[config.mk]
export PLATFORM = asap7
export DESIGN_NAME = stopwatch_core
export DESIGN_NICKNAME = d
export VERILOG_FILES = /design/src/rtl/stopwatch_core.sv
export SDC_FILE = /design/constraint.sdc
export NUM_CORES = 1
export LEC_CHECK = 0
export ABC_AREA = 1
export BUFFER_PORTS_ARGS = -buffer_cell BUFx4_ASAP7_75t_R
export CAP_MARGIN = 20
export CORE_AREA = 1 1 13.6 13.8
export CORNER = BC
export CTS_BUF_LIST = BUFx4_ASAP7_75t_R BUFx8_ASAP7_75t_R BUFx16f_ASAP7_75t_R
export CTS_CLUSTER_SIZE = 28
export DETAILED_ROUTE_END_ITERATION = 8
export DIE_AREA = 0 0 14.6 14.8
export SLEW_MARGIN = 25
export SYNTH_ARGS = -nofsm -noshare
export SYNTH_HDL_FRONTEND = slang
export SYNTH_SLANG_ARGS = --single-unit
[constraint.sdc]
# times in ps, capacitances in fF
create_clock -name clk -period 464 [get_ports clk]
set_clock_uncertainty 5 [all_clocks]
set_input_delay 116 -clock clk [delete_from_list [all_inputs] [get_ports clk]]
set_output_delay 116 -clock clk [all_outputs]
set_load 2 [all_outputs]
[src/rtl/stopwatch_core.sv]
// stopwatch_core
// Centisecond stopwatch (SS.CC, BCD) with start/stop, lap-freeze and clear,
// driving a 4-digit active-low multiplexed 7-segment display.
//
// Ports:
//   clk         system clock (100 MHz)
//   rst         asynchronous, active-high reset
//   clk_100Hz   divided clock level, counted as centisecond ticks on its rising edge
//   clk_2kHz    divided clock level, display scan rate
//   start_stop  single-cycle debounced pulse
//   lap         single-cycle debounced pulse
//   state       IDLE=0, RUN=1, PAUSE=2, LAP=3
//   count_bcd   live count {s_tens, s_units, c_tens, c_units}
//   an          digit enables, active-low, an[0] rightmost
//   seg         {g,f,e,d,c,b,a}, active-low
//   dp          decimal point, active-low (lit between seconds and centiseconds)
//
// state | meaning
// IDLE  | stopped, count cleared
// RUN   | counting, display shows live count
// PAUSE | count frozen; lap clears back to IDLE
// LAP   | counting continues, display frozen on the snapshot

module stopwatch_core #(
    parameter int SEC_WRAP = 60
) (
    input  logic        clk,
    input  logic        rst,
    input  logic        clk_100Hz,
    input  logic        clk_2kHz,
    input  logic        start_stop,
    input  logic        lap,
    output logic [1:0]  state,
    output logic [15:0] count_bcd,
    output logic [3:0]  an,
    output logic [6:0]  seg,
    output logic        dp
);

    localparam logic [1:0] IDLE  = 2'd0;
    localparam logic [1:0] RUN   = 2'd1;
    localparam logic [1:0] PAUSE = 2'd2;
    localparam logic [1:0] LAP   = 2'd3;

    localparam logic [3:0] SEC_LAST_T = 4'((SEC_WRAP - 1) / 10);
    localparam logic [3:0] SEC_LAST_U = 4'((SEC_WRAP - 1) % 10);

    logic        prev_100;
    logic        prev_2k;
    logic        tick_100;
    logic        tick_2k;
    logic [1:0]  state_next;
    logic        take_snap;
    logic        clear_cnt;
    logic        count_en;
    logic [15:0] count_next;
    logic [15:0] snap;
    logic [1:0]  idx;
    logic [15:0] disp_src;
    logic [3:0]  digit;

    // Divided clocks are sampled as data; only their rising edges matter.
    assign tick_100 = clk_100Hz & ~prev_100;
    assign tick_2k  = clk_2kHz & ~prev_2k;

    always_comb begin
        state_next = state;
        take_snap  = 1'b0;
        clear_cnt  = 1'b0;
        case (state)
            IDLE: begin
                if (start_stop) state_next = RUN;
            end
            RUN: begin
                if (start_stop) begin
                    state_next = PAUSE;
                end else if (lap) begin
                    state_next = LAP;
                    take_snap  = 1'b1;
                end
            end
            LAP: begin
                if (start_stop)  state_next = PAUSE;
                else if (lap)    state_next = RUN;
            end
            default: begin
                if (start_stop) begin
                    state_next = RUN;
                end else if (lap) begin
                    state_next = IDLE;
                    clear_cnt  = 1'b1;
                end
            end
        endcase
    end

    // Increment follows the registered state, so a start_stop arriving with
    // the tick does not lose that centisecond.
    assign count_en = tick_100 & ((state == RUN) | (state == LAP));

    always_comb begin
        count_next = count_bcd;
        if (count_bcd[3:0] != 4'd9) begin
            count_next[3:0] = count_bcd[3:0] + 4'd1;
        end else begin
            count_next[3:0] = 4'd0;
            if (count_bcd[7:4] != 4'd9) begin
                count_next[7:4] = count_bcd[7:4] + 4'd1;
            end else begin
                count_next[7:4] = 4'd0;
                if (count_bcd[15:12] == SEC_LAST_T && count_bcd[11:8] == SEC_LAST_U) begin
                    count_next[15:8] = 8'd0;
                end else if (count_bcd[11:8] != 4'd9) begin
                    count_next[11:8] = count_bcd[11:8] + 4'd1;
                end else begin
                    count_next[11:8]  = 4'd0;
                    count_next[15:12] = count_bcd[15:12] + 4'd1;
                end
            end
        end
    end

    always_ff @(posedge clk or posedge rst) begin
        if (rst) begin
            prev_100  <= 1'b0;
            prev_2k   <= 1'b0;
            state     <= IDLE;
            count_bcd <= 16'h0000;
            snap      <= 16'h0000;
            idx       <= 2'd0;
        end else begin
            prev_100 <= clk_100Hz;
            prev_2k  <= clk_2kHz;
            state    <= state_next;
            if (take_snap) snap <= count_bcd;
            if (clear_cnt)     count_bcd <= 16'h0000;
            else if (count_en) count_bcd <= count_next;
            if (tick_2k) idx <= idx + 2'd1;
        end
    end

    assign disp_src = (state == LAP) ? snap : count_bcd;

    always_comb begin
        case (idx)
            2'd0:    digit = disp_src[3:0];
            2'd1:    digit = disp_src[7:4];
            2'd2:    digit = disp_src[11:8];
            default: digit = disp_src[15:12];
        endcase
    end

    function automatic logic [6:0] seg_code(input logic [3:0] d);
        case (d)
            4'd0:    return 7'b1000000;
            4'd1:    return 7'b1111001;
            4'd2:    return 7'b0100100;
            4'd3:    return 7'b0110000;
            4'd4:    return 7'b0011001;
            4'd5:    return 7'b0010010;
            4'd6:    return 7'b0000010;
            4'd7:    return 7'b1111000;
            4'd8:    return 7'b0000000;
            4'd9:    return 7'b0010000;
            default: return 7'b1111111;
        endcase
    endfunction

    // Display pins are registered from the registered idx, so a scan step
    // lands two clk edges after clk_2kHz is first seen high.
    always_ff @(posedge clk or posedge rst) begin
        if (rst) begin
            an  <= 4'b1110;
            seg <= 7'b1000000;
            dp  <= 1'b1;
        end else begin
            an  <= ~(4'b0001 << idx);
            seg <= seg_code(digit);
            dp  <= (idx != 2'd2);
        end
    end

endmodule

# == Word-level counts from Yosys, hierarchy flattened ==
# Memories as Yosys holds them, arrays and structs flattened. A register that Yosys moved wholly into a read port is not among the register bits.
# Cells that the tools add are included.
# Widths: inputs -> output; s select.
# totals
word_cells,72
mem_count,1
input_bits,6
mem_bits_ro,112
reg_bits,43
# classes
n_bitwise,7
shifts,1
mux,23
n_addsub,5
eq_ne,14
n_reduce_logical,10
# memory_table
name,depth,word_bits,read_ports,rd_clocked_by_memory_dff,write_ports,line,rtl
(name not given),16,7,1,1,0,154,case (d)
# ops
cell,count
$mux 16,3
$add 4x1->4 const B,4
$mux 4,4
$mux 8,2
$mux 2,7
$mux 12,1
$ne 4x4->1 const B,3
$pmux 4 s3,1
$ne 2x2->1 const B,4
$pmux 2 s3,1
$eq 2x1->1 const B,2
$eq 2x2->1 const B,2
$eq 4x3->1 const B,1
$eq 4x4->1 const B,1
$logic_not 2->1,2
$mux 1,4
$not 4->4,1
$reduce_and 2->1,2
$reduce_and 4->1,1
$reduce_bool 2->1,2
$shl 1x2->4 const A,1
$and 1x1->1,3
$ne 3x3->1 const B,1
$reduce_and 3->1,1
other kinds (5),6

# == Longest topological paths before layout ==
# Gate-level depths: netlist of the first run.
# depth
word_depth,7
ltp_mapped,11
mapped_depth_nobuf,10

# == Worst setup path before layout of the first run ==
# No wires, ideal clock.
# synth_timing
path_type,input port to flip-flop
start,in lap
end,reg count_bcd[13]
setup_time_ps,14.8
setup_slack_ps,203.4
arrival_time_ps,240.8
cell_stages,7
path_cell_list,INVx1 -> OR4x1 -> OAI21x1 -> NAND2x2 -> NOR2x2 -> AND2x2 -> NOR2x1
# synth_via
elab_chain_cells,5
elab_cells_between_ends,9
# synth_rtl
element,line,rtl
"start, declared",32,"input logic lap,"
$mux 1 *,89,end else if (lap) begin
$mux 1 *,-,
$mux 1 *,70,case (state)
"$ne 3x3->1 (no source line), or another cell as far along",-,
$reduce_and 4->1 (no source line),-,
"end signal, assigned",137,else if (count_en) count_bcd <= count_next;
"end, declared",34,"output logic [15:0] count_bcd,"
# Every way passes the cells marked *; elsewhere a longest branch is shown, timed or not.
# A chain may end at the register's enable or synchronous reset.

# == Worst setup path in the final report of the first run ==
# layout_timing
start,reg state[1]
end,out state[1]
# layout_lines
element,line,rtl
"start, declared",33,"output logic [1:0] state,"
"start signal, assigned",134,state <= state_next;
# No word-level cell between the ends.

==> results of run 1 <==
## sequential cells by signal, summed over array words and instances (netlist names)
signal / cells
prev_100: 1
an: 3
seg: 7
dp: 1
count_bcd: 16
idx: 2
state: 2
snap: 16
prev_2k: 1
## per-layer routing
| layer | GRT usage | vias to the layer above | part of all wire |
|---|---|---|---|
| M7 | 0 | - | 0 |
| M6 | 0 | 0 | 0 |
| M5 | 0.01228 | 0 | 0.021 |
| M4 | 0.02104 | 19 | 0.067 |
| M3 | 0.1086 | 107 | 0.51 |
| M2 | 0.1161 | 1697 | 0.40 |
| M1 | - | 1190 | - |
## cells in the mapped netlist
cell type,count,area [µm²]
DFFASRHQNx1,49,18.57
AOI21x1,20,2.333
NAND3x2,1,0.2916
AO32x1,1,0.1166
AND4x1,3,0.3062
XOR2x1,1,0.1750
XNOR2x2,1,0.1604
AND3x1,6,0.5249
INVx1,40,1.750
AND2x2,13,1.137
OR2x2,1,0.08748
OAI21x1,29,3.383
INVx2,6,0.3499
INVx3,3,0.2187
BUFx2,7,0.5103
NOR2x1,50,4.374
INVx5,1,0.1021
OR4x1,3,0.3062
BUFx3,3,0.2624
AO21x1,27,2.362
NOR2x2,7,1.021
AND3x4,1,0.2041
TIEHIx1,1,0.04374
BUFx6f,1,0.1458
AOI221x1,1,0.2041
XOR2x2,7,1.123
OA21x2,4,0.4082
OA22x2,1,0.1458
NAND2x2,3,0.4374
NOR3x1,11,1.764
AO22x1,2,0.2624
BUFx12f,2,0.5249
NAND2x1,34,2.974
## power breakdown
part           switching [mW]  total, mW  leakage, nW  internal, mW
clock                  0.0517     0.0842        0.522        0.0325
combinational           0.258      0.438         21.1         0.180
sequential             0.0488      0.253         5.47         0.204
## path summary, 6_finish.rpt
check / to / slack [ps] / startpoint / cells past startpoint
max: state[1] / 166 / state[1] / 3
min: count_bcd[15] / 43 / count_bcd[15] / 1
max reg2reg: seg[4] / 174 / state[1] / 10
min reg2reg: count_bcd[15] / 43 / count_bcd[15] / 1
max in group asynchronous: count_bcd[5] / 268 / rst / 3
min in group asynchronous: seg[4] / 104 / rst / 2
## cells by family after synthesis
group / count (synthesis) / share of synthesized area
flip-flops: 49 / 0.3987
buffers and inverters: 63 / 0.08294
AO/OA/AOI/OAI: 85 / 0.1978
other: 1 / 0.0009390
XOR/XNOR: 9 / 0.03130
AND/OR/NAND/NOR: 133 / 0.2883
## stage by stage
stage / worst slack, ps / hold slack, ps / utilization
3_3_place_gp: 167.6 / 41.59 / 0.3391
5_1_grt: 157.3 / 44.40 / 0.3436
3_5_place_dp: 164.2 / 42.16 / 0.3391
4_1_cts: 163.1 / 42.50 / 0.3436
2_1_floorplan: 203.4 / 39.40 / -
6_report: 165.7 / 42.65 / 0.3436
## layout make-up
class                   count  area [µm²]  share of cell area
multi-input cells         227       24.10              0.4412
flip-flops and latches     49       18.57              0.3400
repair buffers             39       3.922             0.07179
well taps                  94       2.741             0.05017
inverters                  50       2.420             0.04430
tie cells                  49       2.143             0.03923
clock buffers               6      0.6124             0.01121
clock inverters             2      0.1166            0.002135
## layout by cell type (no fill, tap or decap), types with 2 or more instances in the layout
cell         netlist  layout
NOR2x1            50      50
DFFASRHQNx1       49      49
TIEHIx1            1      49
BUFx4              0      41
INVx1             40      40
NAND2x1           34      34
OAI21x1           29      29
AO21x1            27      27
AOI21x1           20      20
AND2x2            13      13
NOR3x1            11      11
INVx2              6       8
NOR2x2             7       7
XOR2x2             7       7
AND3x1             6       6
OA21x2             4       4
BUFx3              3       4
AND4x1             3       3
OR4x1              3       3
INVx3              3       3
NAND2x2            3       3
AO22x1             2       2
==> results.sh, run 1 <==
export IMPL_status="complete, no violations"
export IMPL_powerDensity_nw_per_um2=14180
export IMPL_start_kind="flop"
export IMPL_viasPerCell=5.839
export IMPL_post_cts_resized=0
export IMPL_syn2layout_area_growth_pct=17.28
export IMPL_synth_distinct_cells=33
export IMPL_clk_pin_slew_worst_paths_ps=21
export IMPL_grt_ovfl_total=0
export IMPL_cts_tree="done"
export IMPL_path_cells="BUFx3, INVx2, BUFx4"
export IMPL_place_area_um2=53.90
export IMPL_grt_pass1_vias=2892
export IMPL_cts_hold_buf=0
export IMPL_vias=3013
export IMPL_fillCellCount=816
export IMPL_period_minus_slack_ps=298.3
export IMPL_cts_setup_buffers=0
export IMPL_arrival_ps=177
export IMPL_dp_cells=508
export IMPL_path_max_fanout=19
export IMPL_drv_slew=0
export IMPL_cts_buffer_depth=2
export IMPL_stdcell_area_um2=54.63
export IMPL_drt_antenna_violating_nets=0
export IMPL_rows=47
export IMPL_syn_area_um2=46.58
export IMPL_ys_warn_count=1
export IMPL_ys_ff_latch=49
export IMPL_critPathTopFamily="buffers and inverters"
export IMPL_drc_errors=0
export IMPL_relSlewSlack=0.5291
export IMPL_grt_max_degree=29
export IMPL_drive_gt1_frac=0.2275
export IMPL_worstMarginPinSlew_ps=150.7
export IMPL_ios=36
export IMPL_wl_m2_um=350
export IMPL_drv_cap=0
export IMPL_critPathBufInv=3
export IMPL_grt_pass1_wl_mm=1.436
export IMPL_grtUsageTotal=0.05314
export IMPL_die_w_um=14.60
export IMPL_wl_m3_um=443
export IMPL_hpwl_um=678.2
export IMPL_place_congestion=0.5437
export IMPL_clkLatencyLatePin_ps=45
export IMPL_leakage_nw=27.11
export IMPL_numCtsBuffers=5
export IMPL_num_nets_final=427
export IMPL_setup_tns_ps=0
export IMPL_crit_type="reg2out"
export IMPL_worst_path_max_delay_cell="DFFASRHQNx1"
export IMPL_syn_inst=340
export IMPL_rsz0062_at_grt="false"
export IMPL_htreeDepth=2
export IMPL_finalCritPeriodShare=0.6429
export IMPL_syn_avg_cell_area_um2=0.1370
export IMPL_initial_utilization=0.2930
export IMPL_power_total_mw=0.7749
export IMPL_setup_viol=0
export IMPL_fp_dieArea_um2=216.1
export IMPL_endpoint_kind="primary output"
export IMPL_clock_fmax_mhz=3352
export IMPL_hold_path_class="reg2reg"
export IMPL_core_area_um2=159.0
export IMPL_synth_seq_area_share=0.3987
export IMPL_hold_viol=0
export IMPL_wl_per_cell_um=1.690
export IMPL_drtIter0Drc=49
export IMPL_final_cells=516
export IMPL_wl_m4_um=58
export IMPL_ir_drop_mv=3.097
export IMPL_critical_path_max_stage_delay_ps=41
export IMPL_dr_pass1_iters=3
export IMPL_insertedDiodeCount=0
export IMPL_wl_um=872
export IMPL_die_h_um=14.80
export IMPL_cp_required_ps=343
export IMPL_port_buffers=35
export IMPL_clock_sinks=49
export IMPL_cts_root_buf="BUFx4"
Note: power is estimated with default switching activity, not from simulation.
==> run 2, diff against run 1 <==
ABC_AREA = 0   (was 1)
CORE_AREA = 1 1 12.7 12.9   (was 1 1 13.6 13.8)
DIE_AREA = 0 0 13.7 13.9   (was 0 0 14.6 14.8)
clock period = 240 ps   (was 464 ps; I/O delays follow)
==> results.sh, run 2 <==
export IMPL_synthSimpleGateAreaFrac=0.1915
export IMPL_leakage_nw=25.02
export IMPL_worstMarginPinSlew_ps=80.70
export IMPL_synth_flop_cell="DFFASRHQNx1"
export IMPL_critical_path_max_stage_delay_ps=54
export IMPL_dr_pass1_iters=3
export IMPL_drv_cap=0
export IMPL_rsz0062_at_grt="false"
export IMPL_cts_buffer_depth=2
export IMPL_grt_pass1_vias=2459
export IMPL_crit_type="reg2reg"
export IMPL_port_buffers=35
export IMPL_period_minus_slack_ps=228.0
export IMPL_endpoint_kind="flop"
export IMPL_wl_um=763
export IMPL_ys_ff_latch=49
export IMPL_yosysTopAreaCellShare=0.4656
export IMPL_grt_pass1_wl_mm=1.239
export IMPL_synthXorXnorAreaFrac=0.02449
export IMPL_synthAdderAreaFrac=0
export IMPL_timing_rr_end="seg[0]"
export IMPL_ys_warn_count=1
export IMPL_drt_antenna_violating_nets=0
export IMPL_hold_path_class="in2reg"
export IMPL_arrival_ps=254
export IMPL_drc_errors=0
export IMPL_syn_inst=277
export IMPL_reg_top3="count_bcd: 16 flops, snap: 16 flops, seg: 7 flops"
export IMPL_path_cells="BUFx3, OA21x2, AO21x1, OA22x2, OA211x2, NAND2x1, OA211x2"
export IMPL_regArea_um2=18.57
export IMPL_powerDensity_nw_per_um2=36860
export IMPL_initial_utilization=0.2946
export IMPL_finalCritPeriodShare=0.9499
export IMPL_cts_root_buf="BUFx4"
export IMPL_viasPerCell=5.919
export IMPL_synth_most_common_cell="DFFASRHQNx1"
export IMPL_numCtsBuffers=5
export IMPL_crit_start="state[0]"
export IMPL_cts_hold_buf=0
export IMPL_dp_cells=450
export IMPL_place_area_um2=48.27
export IMPL_hpwl_um=592.4
export IMPL_clock_sinks=49
export IMPL_fp_dieArea_um2=190.4
export IMPL_status="complete, no violations"
export IMPL_drive_gt1_frac=0.3790
export IMPL_async_reset_ff_frac=1.000
export IMPL_critPathMostFrequentCell="OA211x2"
export IMPL_final_cells=458
export IMPL_insertedDiodeCount=0
export IMPL_fillCellCount=658
export IMPL_cts_tree="done"
export IMPL_post_cts_resized=0
export IMPL_ir_drop_mv=6.418
export IMPL_yosys_area_top_type="DFFASRHQNx1"
export IMPL_synth_distinct_cells=35
export IMPL_vias=2711
export IMPL_drtIter0Drc=47
export IMPL_cp_required_ps=266
export IMPL_synth_comb_area_leader="compound AO/OA/AOI/OAI gates"
export IMPL_timing_critical_path_to="seg[0]"
export IMPL_place_congestion=0.5580
export IMPL_reg2reg_depth=7
export IMPL_num_nets_final=377
export IMPL_die_h_um=13.90
export IMPL_synth_seq_area_share=0.4656
export IMPL_syn_avg_cell_area_um2=0.1440
export IMPL_synth_area_top_cells="DFFASRHQNx1, OA21x2, AO21x1"
export IMPL_hold_viol=0
export IMPL_ios=36
export IMPL_fin_hold_ws_ps=14.04
export IMPL_grt_ovfl_total=0
export IMPL_relSlewSlack=0.7478
export IMPL_syn_area_um2=39.89
export IMPL_drv_slew=0
export IMPL_grtUsageTotal=0.05036
export IMPL_setup_viol=0
export IMPL_die_w_um=13.70
export IMPL_setup_tns_ps=0
export IMPL_layout_common_cells="DFFASRHQNx1, TIEHIx1, OA21x2"
export IMPL_reg2reg_slack_ps=12
export IMPL_start_kind="flop"
export IMPL_clkLatencyLatePin_ps=44
export IMPL_synth_compound_area_frac=0.2409
export IMPL_clk_pin_slew_worst_paths_ps=21
export IMPL_hold_depth=1
export IMPL_wl_per_cell_um=1.666
export IMPL_reg2reg_from="state[0]"
export IMPL_clock_fmax_mhz=4386
export IMPL_rows=43
export IMPL_core_area_um2=135.4
export IMPL_htreeDepth=2
export IMPL_multi_input_area_um2=18.23
export IMPL_worst_path_max_delay_cell="DFFASRHQNx1"
export IMPL_power_total_mw=1.811
export IMPL_stdcell_area_um2=49.13
export IMPL_path_max_fanout=11
export IMPL_grt_max_degree=31
export IMPL_syn2layout_area_growth_pct=23.17
export IMPL_cts_setup_buffers=0
export IMPL_ys_top_cells_by_count="DFFASRHQNx1, OA21x2, INVx1"
[run 2: cell types whose count changed after synthesis, moves of 8 or more]
| cell | delta |
|---|---|
| NOR3x1 | -10 |
| AOI21x1 | -13 |
| NAND2x1 | -9 |
| OAI21x1 | -28 |
| NOR2x1 | -40 |
| AND2x2 | -8 |
| OA21x2 | +39 |
| INVx1 | -11 |
[run 2: cell families after synthesis]
group,count (synthesis)
buf+inv,49
other cells,1
compound gates,92
simple gates,80
xor+xnor,6
flops,49
[run 2: how the worst min path moves through the flow]
stage | start | endpoint
floorplan | idx[0] | an[0]
global placement | snap[12] | snap[12]
detailed placement | snap[11] | snap[11]
CTS | clk_100Hz | prev_100
global route | clk_100Hz | prev_100
finish | clk_2kHz | prev_2k
[run 2: per-layer routing]
layer	global-route usage	vias to the layer above	part of all wire	routed length, µm
M2	0.1137	1506	0.42	319
M1	-	1070	-	-
M7	0	-	0	0
M5	0.01238	0	0.020	15
M4	0.01723	17	0.063	48
M6	0	0	0	0
M3	0.1020	118	0.50	379
[run 2: area by class of cell]
class	instances	area share
clock inverter	1	0.001484
tap	86	0.05104
tie	49	0.04362
clock buffer	7	0.01602
timing repair buffer	53	0.1047
multi-input combinational	178	0.3709
sequential	49	0.3780
inverter	35	0.03412
[run 2: critical path: cells and delay by family, from the launching register on]
family	cells	cell delay [ps]
buf+inv	1	24
flops	1	54
compound gates	5	115
simple gates	1	16
[run 2: through the flow]
stage / util / worst slack (ps)
final: 0.3628 / 12.02
after global routing: 0.3628 / 6.060
after CTS: 0.3628 / 12.79
after detailed placement: 0.3565 / 16.24
after global placement: 0.3565 / 17.67
after floorplan: - / 18.95
[run 2: power breakdown]
group / switching, mW / internal (mW)
clock: 0.0967 / 0.0809
combinational: 0.479 / 0.574
sequential: 0.105 / 0.476
==> run 3, diff against run 2 <==
CTS_BUF_LIST = BUFx8_ASAP7_75t_R BUFx16f_ASAP7_75t_R   (was BUFx4_ASAP7_75t_R BUFx8_ASAP7_75t_R BUFx16f_ASAP7_75t_R)
RECOVER_POWER = 100   (was unset)
==> results.sh, run 3 (same netlist as run 2, synthesis figures left out) <==
export IMPL_core_area_um2=135.4
export IMPL_dr_pass1_iters=3
export IMPL_arrival_ps=250
export IMPL_hold_viol=0
export IMPL_hpwl_um=592.4
export IMPL_wl_per_cell_um=1.666
export IMPL_path_cells="BUFx3, INVx1, NAND3x1, OR3x1, BUFx2, OA21x2, OR3x1, INVx1"
export IMPL_crit_type="reg2reg"
export IMPL_wl_um=763
export IMPL_drv_cap=0
export IMPL_final_cells=458
export IMPL_die_w_um=13.70
export IMPL_grtUsageTotal=0.05029
export IMPL_post_cts_resized=0
export IMPL_regArea_um2=18.57
export IMPL_drv_slew=0
export IMPL_critPathTopFamily="buffers and inverters"
export IMPL_num_nets_final=377
export IMPL_viasPerCell=5.930
export IMPL_grt_pass1_wl_mm=1.240
export IMPL_cts_hold_buf=0
export IMPL_clkLatencyLatePin_ps=38
export IMPL_period_minus_slack_ps=229.8
export IMPL_fp_dieArea_um2=190.4
export IMPL_die_h_um=13.90
export IMPL_ir_drop_mv=6.799
export IMPL_grt_max_degree=31
export IMPL_insertedDiodeCount=0
export IMPL_drc_errors=0
export IMPL_drtIter0Drc=35
export IMPL_grt_ovfl_total=0
export IMPL_clock_sinks=49
export IMPL_wl_m4_um=48
export IMPL_critical_path_max_stage_delay_ps=52
export IMPL_dp_cells=450
export IMPL_setup_viol=0
export IMPL_power_total_mw=1.844
export IMPL_pre_cts_ws_ps=16.24
export IMPL_drt_antenna_violating_nets=0
export IMPL_rsz0062_at_grt="false"
export IMPL_vias=2716
export IMPL_port_buffers=35
export IMPL_wl_m2_um=318
export IMPL_numCtsBuffers=5
export IMPL_finalCritPeriodShare=0.9574
export IMPL_clk_pin_slew_worst_paths_ps=13
export IMPL_cts_tree="done"
export IMPL_critPathBufInv=4
export IMPL_final_core_util=0.3633
export IMPL_hold_path_class="in2reg"
export IMPL_wl_m3_um=381
export IMPL_htreeDepth=2
export IMPL_cts_root_buf="BUFx8"
export IMPL_endpoint_kind="flop"
export IMPL_syn2layout_area_growth_pct=23.32
export IMPL_leakage_nw=24.84
export IMPL_clock_fmax_mhz=4352
export IMPL_cts_buffer_depth=2
export IMPL_worst_path_max_delay_cell="DFFASRHQNx1"
export IMPL_worstMarginPinSlew_ps=109.5
export IMPL_drive_gt1_frac=0.3602
export IMPL_rows=43
export IMPL_path_max_fanout=10
export IMPL_powerDensity_nw_per_um2=37490
export IMPL_setup_tns_ps=0
export IMPL_place_congestion=0.5580
export IMPL_cts_setup_buffers=0
export IMPL_ios=36
export IMPL_relSlewSlack=0.6579
export IMPL_grt_pass1_vias=2464
export IMPL_place_area_um2=48.27
export IMPL_stdcell_area_um2=49.19
export IMPL_fillCellCount=664
export IMPL_reg_top3="count_bcd: 16 flops, snap: 16 flops, seg: 7 flops"
export IMPL_status="complete, no violations"
export IMPL_start_kind="flop"
export IMPL_initial_utilization=0.2946
export IMPL_layout_common_cells="DFFASRHQNx1, TIEHIx1, OA21x2"
export IMPL_cp_required_ps=260
export IMPL_fin_hold_ws_ps=22.08
export IMPL_setup_slack_ps=10.22
export IMPL_multi_input_area_um2=18.21
-- run 3: worst register-to-register path, stage by stage, from the launching register on --
cell	delay (ps)
DFFASRHQNx1	52
BUFx3	26
INVx1	18
NAND3x1	16
OR3x1	31
BUFx2	24
OA21x2	19
OR3x1	20
INVx1	6
-- run 3: cell type report --
cell class	count	share of cell area
Tie cell	49	0.04357
Multi-Input combinational cell	178	0.3702
Clock inverter	2	0.002371
Clock buffer	6	0.02134
Sequential cell	49	0.3776
Inverter	35	0.03201
Timing Repair Buffer	53	0.1020
Tap cell	86	0.05098
-- run 3: worst paths after layout --
kind,from,end,slack [ps],depth (start not counted)
max in group asynchronous,rst,seg[6],147,3
setup / recovery,state[0],count_bcd[12],10,8
hold reg to reg,snap[11],snap[11],44,2
hold / removal,clk_100Hz,prev_100,22,1
min in group asynchronous,rst,an[0],49,3
setup reg to reg,state[0],count_bcd[12],10,8
-- run 3: report_power, final --
part / internal, mW / switching [mW] / leakage, nW / total, mW
registers: 0.478 / 0.102 / 5.65 / 0.580
clock network: 0.116 / 0.101 / 0.978 / 0.217
logic: 0.569 / 0.478 / 18.2 / 1.05
total: 1.16 / 0.681 / 24.8 / 1.84
-- run 3: routing by layer --
| layer | vias to the layer above | share of wire | GRT usage |
|---|---|---|---|
| M7 | - | 0 | 0 |
| M6 | 0 | 0 | 0 |
| M1 | 1070 | - | - |
| M5 | 0 | 0.020 | 0.01173 |
| M4 | 18 | 0.063 | 0.01723 |
| M2 | 1506 | 0.42 | 0.1139 |
| M3 | 122 | 0.50 | 0.1020 |
